===== src/rtl/load_store_unit_if.sv =====
// Core request/response and word-memory bus bundle for the load/store unit.
// slave is the unit's view; master is the core plus memory side.
interface load_store_unit_if #(
  parameter int ADDR_WIDTH = 32,
  parameter int WORD_WIDTH = 32
);
  logic                  req_valid;
  logic                  req_ready;
  logic                  req_we;
  logic [1:0]            req_size;
  logic                  req_unsigned;
  logic [ADDR_WIDTH-1:0] req_addr;
  logic [WORD_WIDTH-1:0] req_wdata;
  logic                  rsp_valid;
  logic [WORD_WIDTH-1:0] rsp_rdata;
  logic                  rsp_err;
  logic                  mem_read;
  logic                  mem_write;
  logic [ADDR_WIDTH-3:0] mem_addr;
  logic [WORD_WIDTH-1:0] mem_wdata;
  logic [WORD_WIDTH-1:0] mem_rdata;

  modport slave (
    input  req_valid, req_we, req_size, req_unsigned, req_addr, req_wdata, mem_rdata,
    output req_ready, rsp_valid, rsp_rdata, rsp_err,
    output mem_read, mem_write, mem_addr, mem_wdata
  );

  modport master (
    output req_valid, req_we, req_size, req_unsigned, req_addr, req_wdata, mem_rdata,
    input  req_ready, rsp_valid, rsp_rdata, rsp_err,
    input  mem_read, mem_write, mem_addr, mem_wdata
  );
endinterface


===== src/rtl/load_store_unit.sv =====
// Load/store front end for a byte-enable-free word memory: sub-word stores
// are read-modify-write, loads are lane-selected and sign/zero extended.
//
// state | meaning
// IDLE  | req_ready high, waiting for a request
// RD    | mem_read strobe for a load or the read half of an RMW
// CAP   | mem_rdata valid: extend into result or merge into write word
// WR    | mem_write strobe
// RESP  | one-cycle rsp_valid pulse
module load_store_unit #(
  parameter int ADDR_WIDTH = 32,
  parameter int WORD_WIDTH = 32
) (
  input logic               clk,
  input logic               rst_n,
  load_store_unit_if.slave  bus
);
  localparam logic [2:0] IDLE = 3'd0;
  localparam logic [2:0] RD   = 3'd1;
  localparam logic [2:0] CAP  = 3'd2;
  localparam logic [2:0] WR   = 3'd3;
  localparam logic [2:0] RESP = 3'd4;

  logic [2:0]            state, state_d;
  logic                  we_q, uns_q;
  logic [1:0]            size_q, off_q;
  logic [15:0]           wdata_q;
  logic                  accept, req_err;
  logic [7:0]            rd_byte;
  logic [15:0]           rd_half;
  logic [WORD_WIDTH-1:0] load_ext, merged;

  always_comb begin
    accept  = bus.req_valid && bus.req_ready;
    req_err = (bus.req_size == 2'b11) ||
              (bus.req_size == 2'b01 && bus.req_addr[0]) ||
              (bus.req_size == 2'b10 && bus.req_addr[1:0] != 2'b00);
    state_d = state;
    case (state)
      IDLE: if (accept) begin
        if (req_err)                                state_d = RESP;
        else if (bus.req_we && bus.req_size == 2'b10) state_d = WR;
        else                                        state_d = RD;
      end
      RD:      state_d = CAP;
      CAP:     state_d = we_q ? WR : RESP;
      WR:      state_d = RESP;
      RESP:    state_d = IDLE;
      default: state_d = IDLE;
    endcase
  end

  always_comb begin
    case (off_q)
      2'd0:    rd_byte = bus.mem_rdata[7:0];
      2'd1:    rd_byte = bus.mem_rdata[15:8];
      2'd2:    rd_byte = bus.mem_rdata[23:16];
      default: rd_byte = bus.mem_rdata[31:24];
    endcase
    rd_half = off_q[1] ? bus.mem_rdata[31:16] : bus.mem_rdata[15:0];

    case (size_q)
      2'b00:   load_ext = uns_q ? {{(WORD_WIDTH-8){1'b0}}, rd_byte}
                                : {{(WORD_WIDTH-8){rd_byte[7]}}, rd_byte};
      2'b01:   load_ext = uns_q ? {{(WORD_WIDTH-16){1'b0}}, rd_half}
                                : {{(WORD_WIDTH-16){rd_half[15]}}, rd_half};
      default: load_ext = bus.mem_rdata;
    endcase

    merged = bus.mem_rdata;
    if (size_q == 2'b00) begin
      case (off_q)
        2'd0:    merged[7:0]   = wdata_q[7:0];
        2'd1:    merged[15:8]  = wdata_q[7:0];
        2'd2:    merged[23:16] = wdata_q[7:0];
        default: merged[31:24] = wdata_q[7:0];
      endcase
    end else if (off_q[1]) begin
      merged[31:16] = wdata_q;
    end else begin
      merged[15:0] = wdata_q;
    end
  end

  // Strobes and ready are registered off the next state so every output is a flop.
  always_ff @(posedge clk) begin
    if (!rst_n) begin
      state         <= IDLE;
      we_q          <= 1'b0;
      uns_q         <= 1'b0;
      size_q        <= 2'b00;
      off_q         <= 2'b00;
      wdata_q       <= '0;
      bus.req_ready <= 1'b0;
      bus.rsp_valid <= 1'b0;
      bus.rsp_rdata <= '0;
      bus.rsp_err   <= 1'b0;
      bus.mem_read  <= 1'b0;
      bus.mem_write <= 1'b0;
      bus.mem_addr  <= '0;
      bus.mem_wdata <= '0;
    end else begin
      state         <= state_d;
      bus.req_ready <= (state_d == IDLE);
      bus.mem_read  <= (state_d == RD);
      bus.mem_write <= (state_d == WR);
      bus.rsp_valid <= (state_d == RESP);
      if (accept) begin
        we_q          <= bus.req_we;
        uns_q         <= bus.req_unsigned;
        size_q        <= bus.req_size;
        off_q         <= bus.req_addr[1:0];
        wdata_q       <= bus.req_wdata[15:0];
        bus.mem_addr  <= bus.req_addr[ADDR_WIDTH-1:2];
        bus.mem_wdata <= (bus.req_we && bus.req_size == 2'b10) ? bus.req_wdata : '0;
        bus.rsp_rdata <= '0;
        bus.rsp_err   <= req_err;
      end
      if (state == CAP) begin
        if (we_q) bus.mem_wdata <= merged;
        else      bus.rsp_rdata <= load_ext;
      end
    end
  end
endmodule


===== src/flat_wrapper.sv =====
// flat-port wrapper written by rule: the top's interface ports become plain ports
module load_store_unit_flat 
#(
  parameter int ADDR_WIDTH = 32,
  parameter int WORD_WIDTH = 32
)
  (clk, rst_n, bus_req_valid, bus_req_we, bus_req_size, bus_req_unsigned, bus_req_addr, bus_req_wdata, bus_mem_rdata, bus_req_ready, bus_rsp_valid, bus_rsp_rdata, bus_rsp_err, bus_mem_read, bus_mem_write, bus_mem_addr, bus_mem_wdata);
  load_store_unit_if #(.ADDR_WIDTH(ADDR_WIDTH), .WORD_WIDTH(WORD_WIDTH)) bus_i ();
  input logic clk;
  input logic rst_n;
  input wire logic [$bits(bus_i.req_valid)-1:0] bus_req_valid;
  input wire logic [$bits(bus_i.req_we)-1:0] bus_req_we;
  input wire logic [$bits(bus_i.req_size)-1:0] bus_req_size;
  input wire logic [$bits(bus_i.req_unsigned)-1:0] bus_req_unsigned;
  input wire logic [$bits(bus_i.req_addr)-1:0] bus_req_addr;
  input wire logic [$bits(bus_i.req_wdata)-1:0] bus_req_wdata;
  input wire logic [$bits(bus_i.mem_rdata)-1:0] bus_mem_rdata;
  output wire logic [$bits(bus_i.req_ready)-1:0] bus_req_ready;
  output wire logic [$bits(bus_i.rsp_valid)-1:0] bus_rsp_valid;
  output wire logic [$bits(bus_i.rsp_rdata)-1:0] bus_rsp_rdata;
  output wire logic [$bits(bus_i.rsp_err)-1:0] bus_rsp_err;
  output wire logic [$bits(bus_i.mem_read)-1:0] bus_mem_read;
  output wire logic [$bits(bus_i.mem_write)-1:0] bus_mem_write;
  output wire logic [$bits(bus_i.mem_addr)-1:0] bus_mem_addr;
  output wire logic [$bits(bus_i.mem_wdata)-1:0] bus_mem_wdata;
  assign bus_i.req_valid = bus_req_valid;
  assign bus_i.req_we = bus_req_we;
  assign bus_i.req_size = bus_req_size;
  assign bus_i.req_unsigned = bus_req_unsigned;
  assign bus_i.req_addr = bus_req_addr;
  assign bus_i.req_wdata = bus_req_wdata;
  assign bus_i.mem_rdata = bus_mem_rdata;
  assign bus_req_ready = bus_i.req_ready;
  assign bus_rsp_valid = bus_i.rsp_valid;
  assign bus_rsp_rdata = bus_i.rsp_rdata;
  assign bus_rsp_err = bus_i.rsp_err;
  assign bus_mem_read = bus_i.mem_read;
  assign bus_mem_write = bus_i.mem_write;
  assign bus_mem_addr = bus_i.mem_addr;
  assign bus_mem_wdata = bus_i.mem_wdata;
  load_store_unit #(.ADDR_WIDTH(ADDR_WIDTH), .WORD_WIDTH(WORD_WIDTH)) u_core (.clk(clk), .rst_n(rst_n), .bus(bus_i));
endmodule

===== config.mk =====
export PLATFORM = ihp-sg13g2
export DESIGN_NAME = load_store_unit_flat
export DESIGN_NICKNAME = d
export VERILOG_FILES = /design/src/rtl/load_store_unit_if.sv /design/src/rtl/load_store_unit.sv /design/src/flat_wrapper.sv
export SDC_FILE = /design/constraint.sdc
export NUM_CORES = 1
export LEC_CHECK = 0
export BUFFER_PORTS_ARGS = -buffer_cell sg13g2_buf_2
export CAP_MARGIN = 10
export CORE_ASPECT_RATIO = 1.75
export CORE_MARGIN = 30
export CORE_UTILIZATION = 49
export CTS_CLUSTER_DIAMETER = 40
export CTS_CLUSTER_SIZE = 4
export DETAILED_ROUTE_END_ITERATION = 10
export HOLD_SLACK_MARGIN = 0.05
export PLACE_DENSITY = 0.75
export SLEW_MARGIN = 10
export SYNTH_ARGS = -nofsm -noshare
export SYNTH_HDL_FRONTEND = slang
export SYNTH_SLANG_ARGS = --single-unit
export TNS_END_PERCENT = 20

===== constraint.sdc =====
create_clock -name clk -period 1.3 [get_ports clk]
set_input_delay 0.26 -clock clk [delete_from_list [all_inputs] [get_ports clk]]
set_output_delay 0.26 -clock clk [all_outputs]
set_load 0.01 [all_outputs]

==> summary.md, run 1 <==
| Metric | Value |
|---|---|
| Vias | 7329 |
| Status | finished, violations left |
| Pwr dens | 657.8 nW/um^2 |
| Post CTS Setup Buffer Count | 0 |
| Setup WS post-layout | 0.07504 ns |
| Max-cap viol count | 0 |
| Final setup TNS | 0 ns |
| Maximum VDD drop | 23.45 mV |
| Effective utilization at floorplan | 0.4952 |
| Worst-Skew Late Latency | 0.37 ns |
| Period Utilization, post-route | 0.9423 |
| Switching power | 2.128 mW |
| CP max-delay cell | dfrbpq_1 |
| Logic pwr share | 0.089 |
| Vias in the first global route | 7165 |
| Largest delay contributor family on the critical path | simple AND/OR/NAND/NOR gates |
| Cts bufs inserted | 49 |
| CP startpoint kind | flip-flop |
| Reg clk slew, reported paths | 0.02 ns |
| DRC Markers | 0 |
| Crit end category | flip-flop |
| Register share of total power | 0.466 |
| #FFs+latches synth | 123 |
| Synth unique cells | 35 |
| Initial antenna violation count | 0 |
| Switch share | 0.1846 |
| Min Tclk post-route | 1.225 ns |
| Num Clock Sinks | 123 |
| Clk pwr share | 0.445 |
| Vias per std cell | 6.032 |
| CTS tree | built |
| Total wire length | 37610 um |
| Total grt overflow | 0 |
| N_taps | 0 |
| Avg Inst Size Synth | 16.49 sq um |
| Die width | 181.8 um |
| CP Cell Sequence | nand2b_2 > nor2_2 > buf_1 > a21oi_1 > a221oi_1 |
| DRT Pass-1 Iters | 5 |
| PortBufs | 201 |
| Critical path type | flip-flop to flip-flop |
| Mapped Area | 12730 sq um |
| H-Tree Level Count | 5 |
| Slew headroom | 0.8564 |
| Core Region | 25710 sq um |
| All-Layer GR Usage | 0.09947 |
| Max-fanout violation count | 1 |
| Final setup skew | 0.008465 ns |
| Finished Core Util | 0.6817 |
| Placer Congestion | 0.5782 |
| Most frequent cells after synthesis | 123 x dfrbpq_1, 109 x a21oi_1, 107 x nand2_1 |
| Transition time of the tightest slew-check pin | 0.3601 ns |
| First-pass GRT wire length | 54590 um |
| Peak Freq | 816.4 MHz |
| Avg WL per Cell | 30.95 um |
| Final #Nets | 1315 |
| Pint | 9.399 mW |
| Remaining antenna violation count | 0 |
| Syn-to-layout area delta | 37.67% |
| RSZ-0062 raised after global routing | no |
| Slowest cell delay on critical path | 0.22 ns |
| Worst EP arrival | 1.44 ns |
| Sequential cell area | 6026 sq um |
| Die H | 273.2 um |
| Diode count | 0 |
| Crit path max fanout | 8 |
| Iter 0 DRT Violations | 563 |
| CTS Root Cell | buf_8 |
| Required time of the critical path | 1.52 ns |
| Post-place setup slack | 0.07002 ns |
| Worst hold path class | input port to flip-flop |
| Synth Warn # | 1 |
| Sequential share of the synthesized area | 0.4734 |
| Longest Clk Path Bufs | 3 |
| Post-DP HPWL | 30280 um |
| Bufs and invs on worst path | 1 |
| Final Max Slew Viols | 0 |
| Final setup viols | 0 |
| Yosys top cell by area | dfrbpq_1 |
| Failing checks | fanout limit |
| Synth Flop Type | dfrbpq_1 |
| Number of hold violations in the final report | 0 |
| Num ports | 202 |
| Cell count after synthesis | 772 |
| Largest net degree at the start of global routing | 17 |
| Top-count cell post-synth | dfrbpq_1 |
| Top cells by area, synth | dfrbpq_1 47%, a21oi_1 7.8%, nand2_1 6.1% |
| Die area | 49680 sq um |
| Multi-input gate area | 5628 sq um |
| Total power after layout | 11.53 mW |
| Number of fillers in the final layout | 1276 |
| Top cell type's share of synthesized area | 0.4734 |
| Share of cells above drive strength 1 | 0.2584 |
| P_leak | 628.8 nW |
| Num rows | 56 |
[stage by stage]
| step | instance area, sq um | hold WS [ns] | instances |
|---|---|---|---|
| final | 17530 | 0.07117 | 1215 |
| after detailed placement | 15690 | 0.2836 | 1143 |
| after global routing | 17530 | 0.05042 | 1215 |
| after global placement | 15690 | 0.2845 | 1143 |
| after CTS | 17390 | 0.05038 | 1207 |
| after floorplan | 13620 | 0.2865 | 894 |
[tightest hold or removal path, delay by kind of cell]
family / cells / cell delay (ns)
compound gates: 1 / 0.05
buf+inv: 1 / 0.06
simple gates: 1 / 0.03
[final cells by class]
type / count / share of cell area
clock buffer: 49 / 0.08583
inverter: 29 / 0.009214
tie: 123 / 0.05094
sequential: 123 / 0.3438
timing repair buffer: 346 / 0.1875
multi-input combinational: 540 / 0.3212
clock inverter: 5 / 0.001553
[sequential cells by signal, summed over array words and instances, names as in the netlist, 2 cells and up]
| name | cells |
|---|---|
| u_core.wdata_q | 16 |
| u_core.bus.mem_wdata | 32 |
| u_core.off_q | 2 |
| u_core.bus.mem_addr | 30 |
| u_core.state | 3 |
| u_core.size_q | 2 |
| u_core.bus.rsp_rdata | 32 |
[metal layers]
metal / wire [um] / track usage / up-vias
Metal5: 24 / 0 / -
Metal4: 2606 / 0.006949 / 4
Metal3: 15600 / 0.1438 / 329
Metal2: 19370 / 0.2623 / 3360
Metal1: - / - / 3636
[cell usage in the layout, fill, tap and decap left out, types with 18 or more instances in the layout]
master and instances:
a21o_1 29, a21oi_1 109, a221oi_1 48, buf_1 91
buf_2 222, buf_8 44, dfrbpq_1 123, dlygate4sd3_1 18
inv_1 32, mux2_1 24, nand2_1 106, nand3_1 57
o21ai_1 23, tiehi 123
[power by group through the flow]
stage	logic (mW)	registers, mW	clock network (mW)
floorplan	0.557	5.41	0
global placement	0.956	5.41	0
detailed placement	0.967	5.41	0
CTS	0.993	5.37	5.16
global route	1.12	5.38	5.36
finish	1.03	5.37	5.13
[worst paths after layout]
check	from	to	slack [ns]	cells past startpoint
max reg2reg	u_core.state[0]	u_core.bus.mem_wdata[21]	0.08	5
min	bus_req_addr[7]	u_core.bus.mem_addr[5]	0.07	3
max	u_core.state[0]	u_core.bus.mem_wdata[21]	0.08	5
min reg2reg	u_core.bus.mem_addr[8]	u_core.bus.mem_addr[8]	0.29	2
[cell families (layout without fill, tap and decap cells)]
| kind of cell | Yosys count | after routing | share of synthesized area |
|---|---|---|---|
| flops | 123 | 123 | 0.4734 |
| compound gates | 223 | 223 | 0.1897 |
| simple gates | 293 | 293 | 0.2179 |
| buf+inv | 108 | 429 | 0.08424 |
| mux | 24 | 24 | 0.03421 |
| other cells | 1 | 123 | 0.0005701 |
[what timing repair did]
item	4_1_cts	5_1_grt
setup endpoints to repair	1	9
hold endpoints to repair	10	8
resized for setup	1	3
hold buffers	10	8
Note: power is estimated with default switching activity, not from simulation.
==> run 2, diff against run 1 <==
--- a/config.mk
+++ b/config.mk
@@ -9,12 +9,12 @@
 export CAP_MARGIN = 10
 export CORE_ASPECT_RATIO = 1.75
 export CORE_MARGIN = 30
-export CORE_UTILIZATION = 49
+export CORE_UTILIZATION = 54
 export CTS_CLUSTER_DIAMETER = 40
 export CTS_CLUSTER_SIZE = 4
 export DETAILED_ROUTE_END_ITERATION = 10
 export HOLD_SLACK_MARGIN = 0.05
-export PLACE_DENSITY = 0.75
+export PLACE_DENSITY = 0.82
 export SLEW_MARGIN = 10
 export SYNTH_ARGS = -nofsm -noshare
 export SYNTH_HDL_FRONTEND = slang
==> run 2 against run 1 <==
Effect of this change: count of clock-buffer cells in the layout unchanged; final area increased by 0.10%; largest cell class unchanged; sequential cell count unchanged; the flow still finishes with violations (fanout limit); via count increased by 3.2%.
==> summary.md, run 2 (same netlist as run 1, synthesis figures left out) <==
| Metric | Value |
|---|---|
| Initial antenna violation count | 0 |
| Metal4 Routed Length | 3284 um |
| Worst hold path class | input port to flip-flop |
| Crit end category | flip-flop |
| Final setup TNS | 0 ns |
| Vias in the first global route | 7326 |
| DRT Pass-1 Iters | 5 |
| Total grt overflow | 0 |
| Status | finished, violations left |
| Die area | 46320 sq um |
| Maximum VDD drop | 9.468 mV |
| Pwr dens | 655.4 nW/um^2 |
| N_taps | 0 |
| Final #Nets | 1323 |
| Finished Core Util | 0.7570 |
| Longest Clk Path Bufs | 3 |
| Diode count | 0 |
| Placer Congestion | 0.5754 |
| Critical path type | flip-flop to flip-flop |
| Die width | 176.1 um |
| CTS tree | built |
| Period Utilization, post-route | 0.9466 |
| Biggest regs | u_core.bus.mem_wdata x32, u_core.bus.rsp_rdata x32, u_core.bus.mem_addr x30 |
| Syn-to-layout area delta | 37.81% |
| CP startpoint kind | flip-flop |
| Cts bufs inserted | 49 |
| Commonest non-fill, non-tap cells in the layout | 225 x buf_2, 123 x dfrbpq_1, 123 x tiehi |
| Final setup skew | 0.01448 ns |
| Final Max Slew Viols | 0 |
| Share of cells above drive strength 1 | 0.2576 |
| Effective utilization at floorplan | 0.5493 |
| Worst hold stages | 3 |
| Required time of the critical path | 1.54 ns |
| Reg clk slew, reported paths | 0.02 ns |
| Peak Freq | 812.6 MHz |
| Final setup viols | 0 |
| Largest net degree at the start of global routing | 17 |
| Num ports | 202 |
| DRC Markers | 0 |
| Setup WS post-layout | 0.06941 ns |
| Post-place setup slack | 0.04800 ns |
| Number of fillers in the final layout | 1031 |
| Post-DP HPWL | 30000 um |
| Avg WL per Cell | 30.44 um |
| Number of hold violations in the final report | 0 |
| Commonest non-fill, non-tap cell in the layout | buf_2 |
| Num Clock Sinks | 123 |
| Remaining antenna violation count | 0 |
| Sequential cell area | 6026 sq um |
| First-pass GRT wire length | 53990 um |
| Die H | 263.1 um |
| WL Metal2 | 18330 um |
| Total wire length | 37230 um |
| Max-cap viol count | 0 |
| RSZ-0062 raised after global routing | no |
| Multi-input gate area | 5641 sq um |
| Iter 0 DRT Violations | 634 |
| Worst-Skew Late Latency | 0.37 ns |
| Placed Cells | 1150 |
| Worst EP arrival | 1.47 ns |
| Transition time of the tightest slew-check pin | 0.3029 ns |
| Max-fanout violation count | 1 |
| Num rows | 53 |
| Core Region | 23180 sq um |
| Final hold slack | 0.07637 ns |
| Min Tclk post-route | 1.231 ns |
| CTS Root Cell | buf_8 |
| Slew headroom | 0.8792 |
| All-Layer GR Usage | 0.1055 |
| Failing checks | fanout limit |
| Finished Layout Cells | 1223 |
| P_leak | 475.1 nW |
| Crit path max fanout | 8 |
| Vias per std cell | 6.187 |
| H-Tree Level Count | 5 |
| PortBufs | 201 |
| WL Metal3 | 15600 um |
| Reg2reg path depth | 6 |
| Vias | 7567 |
run 2: changes by cell type in the layout (fill, tap and decap cells not counted):
| cell | previous run | this run |
|---|---|---|
| nor4_1 | 10 | 9 |
| a21oi_1 | 109 | 108 |
| nand2_2 | 2 | 1 |
| dlygate4sd3_1 | 18 | 17 |
| nor4_2 | 13 | 14 |
| buf_1 | 91 | 100 |
| a21oi_2 | 0 | 1 |
| nand2_1 | 106 | 107 |
| buf_8 | 44 | 41 |
| buf_2 | 222 | 225 |
run 2: area by class of cell:
| cell class | instances | share of cell area |
|---|---|---|
| Clock buffer | 49 | 0.08574 |
| Multi-Input combinational cell | 540 | 0.3215 |
| Inverter | 29 | 0.009205 |
| Timing Repair Buffer | 354 | 0.1876 |
| Tie cell | 123 | 0.05088 |
| Sequential cell | 123 | 0.3435 |
| Clock inverter | 5 | 0.001551 |
run 2: stage by stage:
stage	total power [mW]	area (sq um)
after floorplan	5.966	13620
after global placement	6.339	15700
after detailed placement	6.357	15700
final	11.50	17540
after global routing	11.83	17540
after CTS	11.47	17300
run 2: final timing paths:
kind                                 from                  endpoint  slack [ns]
hold / removal           bus_req_addr[15]   u_core.bus.mem_addr[13]        0.08
hold reg to reg   u_core.bus.rsp_rdata[6]   u_core.bus.rsp_rdata[6]        0.29
setup / recovery          u_core.off_q[1]  u_core.bus.mem_wdata[25]        0.07
setup reg to reg          u_core.off_q[1]  u_core.bus.mem_wdata[25]        0.07
run 2: routing by layer:
metal   part of all wire  global-route usage  vias to the layer above
Metal5           0.00043                   0                        -
Metal3              0.42              0.1522                      399
Metal4             0.088             0.01337                        8
Metal2              0.49              0.2713                     3509
Metal1                 -                   -                     3651
run 2: where the power goes:
| part | switching, mW | internal, mW | total (mW) |
|---|---|---|---|
| Sequential | 0.0647 | 5.31 | 5.37 |
| Clock | 1.46 | 3.65 | 5.12 |
| Combinational | 0.580 | 0.429 | 1.01 |
run 2: timing repair:
action                                 CTS  global route
endpoints found under the hold margin    4            13
setup endpoints to repair                0             4
resized for setup                        0             4
setup buffers                            0             2
hold buffers                             4            13
run 2: worst max-delay path, stage by stage, from the launching register on:
cell and delay, ns:
dfrbpq_1 0.26, buf_2 0.17, buf_1 0.18, nand3_1 0.10, buf_1 0.17, a21oi_1 0.16, nor4_2 0.07
==> run 3, diff against run 2 <==
--- a/config.mk
+++ b/config.mk
@@ -13,7 +13,7 @@
 export CTS_CLUSTER_DIAMETER = 40
 export CTS_CLUSTER_SIZE = 4
 export DETAILED_ROUTE_END_ITERATION = 10
-export HOLD_SLACK_MARGIN = 0.05
+export HOLD_SLACK_MARGIN = 0.1
 export PLACE_DENSITY = 0.82
 export SLEW_MARGIN = 10
 export SYNTH_ARGS = -nofsm -noshare
==> run 3 against run 2 <==
Effect of this change: the run still ends with fanout limit unresolved; via count is 2.7% higher; clock skew is 0.0086 ns lower; clock power hardly changed; fmax is 0.53% lower; utilization is 2.4 points higher; sequential power hardly changed; global-route usage is 0.58 points higher; cell count is 2.8% higher; setup slack worse by 0.0066 ns; die area stayed put; power is 0.65% higher; sequential share of layout area is 1.1 points lower.
==> summary.md, run 3 (same netlist as run 1, synthesis figures left out) <==
| Metric | Value |
|---|---|
| Status | finished, violations left |
| Failing checks | fanout limit |
| Multi-input gate area | 5641 sq um |
| CP max-delay cell | dfrbpq_1 |
| Vias per std cell | 6.184 |
| Iter 0 DRT Violations | 758 |
| Initial antenna violation count | 0 |
| Final Max Slew Viols | 0 |
| Worst EP arrival | 1.48 ns |
| Dpl cell area | 15700 sq um |
| Crit end category | flip-flop |
| N_taps | 0 |
| Core Region | 23180 sq um |
| CTS tree | built |
| Worst hold path class | input port to flip-flop |
| Number of hold violations in the final report | 0 |
| Die area | 46320 sq um |
| CTS Root Cell | buf_8 |
| P_leak | 458.6 nW |
| RSZ-0062 raised after global routing | yes |
| Setup WS post-layout | 0.06285 ns |
| Worst R2R End | u_core.bus.mem_wdata[13] |
| DRT Pass-1 Iters | 5 |
| CP Cell Sequence | buf_1 > or3_1 > buf_1 > a21oi_1 > nor4_2 > a21o_1 |
| First-pass GRT wire length | 57180 um |
| Max-cap viol count | 0 |
| Commonest non-fill, non-tap cells in the layout | 225 x buf_2, 123 x dfrbpq_1, 123 x tiehi |
| Reg2Reg Setup Slack | 0.06 ns |
| WHS Endpoint | u_core.wdata_q[14] |
| Slowest cell delay on critical path | 0.25 ns |
| Worst-Skew Late Latency | 0.37 ns |
| H-Tree Level Count | 5 |
| Largest net degree at the start of global routing | 17 |
| Number of fillers in the final layout | 964 |
| Remaining antenna violation count | 0 |
| Placer Congestion | 0.5754 |
| Post-Layout Inst Area | 18100 sq um |
| Cts bufs inserted | 49 |
| Period Utilization, post-route | 0.9517 |
| All-Layer GR Usage | 0.1113 |
| Slew headroom | 0.8831 |
| Post-DP HPWL | 30000 um |
| Commonest non-fill, non-tap cell in the layout | buf_2 |
| Reg clk slew, reported paths | 0.03 ns |
| Worst hold stages | 3 |
| FF-to-FF Start | u_core.size_q[0] |
| Total grt overflow | 0 |
| Vias in the first global route | 7670 |
| Share of cells above drive strength 1 | 0.2506 |
| Syn-to-layout area delta | 42.17% |
| Required time of the critical path | 1.55 ns |
| DRC Markers | 0 |
| Transition time of the tightest slew-check pin | 0.2931 ns |
| Diode count | 0 |
| Longest Clk Path Bufs | 3 |
| Reg2reg path depth | 6 |
| Sequential cell area | 6026 sq um |
| Num ports | 202 |
| Max-fanout violation count | 1 |
| Critical path type | flip-flop to flip-flop |
| Avg WL per Cell | 30.84 um |
| Effective utilization at floorplan | 0.5493 |
| Vias | 7773 |
| Pwr dens | 639.4 nW/um^2 |
| CP startpoint kind | flip-flop |
| Post-place setup slack | 0.04800 ns |
| Final setup viols | 0 |
| Num rows | 53 |
| Die H | 263.1 um |
| Hold_sp | bus_req_wdata[14] |
| Min Tclk post-route | 1.237 ns |
| Most Frequent Cell on Critical Path | buf_1 |
| Total wire length | 38770 um |
| PortBufs | 201 |
| Final setup skew | 0.005865 ns |
| Final #Nets | 1357 |
| Crit path max fanout | 6 |
| Die width | 176.1 um |
| Biggest regs | u_core.bus.mem_wdata x32, u_core.bus.rsp_rdata x32, u_core.bus.mem_addr x30 |
| Peak Freq | 808.3 MHz |
| Num Clock Sinks | 123 |
| Maximum VDD drop | 9.306 mV |
-- run 3: layout make-up --
class / instances / share of cell area
Sequential cell: 123 / 0.3329
Multi-Input combinational cell: 540 / 0.3117
Timing Repair Buffer: 388 / 0.2125
Clock buffer: 49 / 0.08311
Tie cell: 123 / 0.04932
Inverter: 29 / 0.008922
Clock inverter: 5 / 0.001504
-- run 3: stage by stage --
step	hold slack (ns)	total power [mW]	setup TNS, ns	instances	utilization
final	0.1112	11.57	0	1257	0.7809
after global routing	0.1022	11.89	-0.006595	1257	0.7809
after CTS	0.1100	11.55	0	1255	0.7795
after detailed placement	0.2855	6.357	0	1150	0.6774
after global placement	0.2809	6.339	0	1150	0.6774
after floorplan	0.2865	5.966	0	894	-
-- run 3: critical path, delay by kind of cell (launching register included) --
family                 cells  cell delay (ns)
AOI/OAI and AO/OA          2             0.23
buffers and inverters      2             0.30
DFF                        1             0.25
and+or+nand+nor            2             0.33
-- run 3: power breakdown --
group	total (mW)	internal [mW]	switching, mW
clock network	5.11	3.65	1.46
logic	1.09	0.483	0.602
registers	5.37	5.31	0.0657
-- run 3: worst max-delay path by stage --
stage / cells after the start / to / slack [ns] / startpoint
6_report: 6 / u_core.bus.mem_wdata[13] / 0.06 / u_core.size_q[0]
5_1_grt: 6 / u_core.bus.rsp_rdata[17] / -0.007 / u_core.off_q[0]
4_1_cts: 6 / u_core.bus.mem_wdata[12] / 0.05 / u_core.off_q[1]
3_5_place_dp: 6 / u_core.bus.mem_wdata[12] / 0.05 / u_core.off_q[1]
3_3_place_gp: 6 / u_core.bus.mem_wdata[12] / 0.07 / u_core.off_q[1]
2_1_floorplan: 6 / u_core.bus.mem_wdata[10] / 0.26 / rst_n
-- run 3: layer usage --
metal / up-vias / GRT usage / part of all wire / wire [um]
Metal1: 3722 / - / - / -
Metal3: 411 / 0.1592 / 0.41 / 15960
Metal4: 2 / 0.01703 / 0.098 / 3806
Metal2: 3638 / 0.2850 / 0.49 / 19000
Metal5: - / 0 / 0.000077 / 3
-- run 3: timing repair --
action | CTS | global route
hold buffers | 51 | 0
endpoints found under the setup margin | 0 | 8
endpoints found under the hold margin | 53 | 0
resized for setup | 0 | 4
setup buffers | 0 | 2
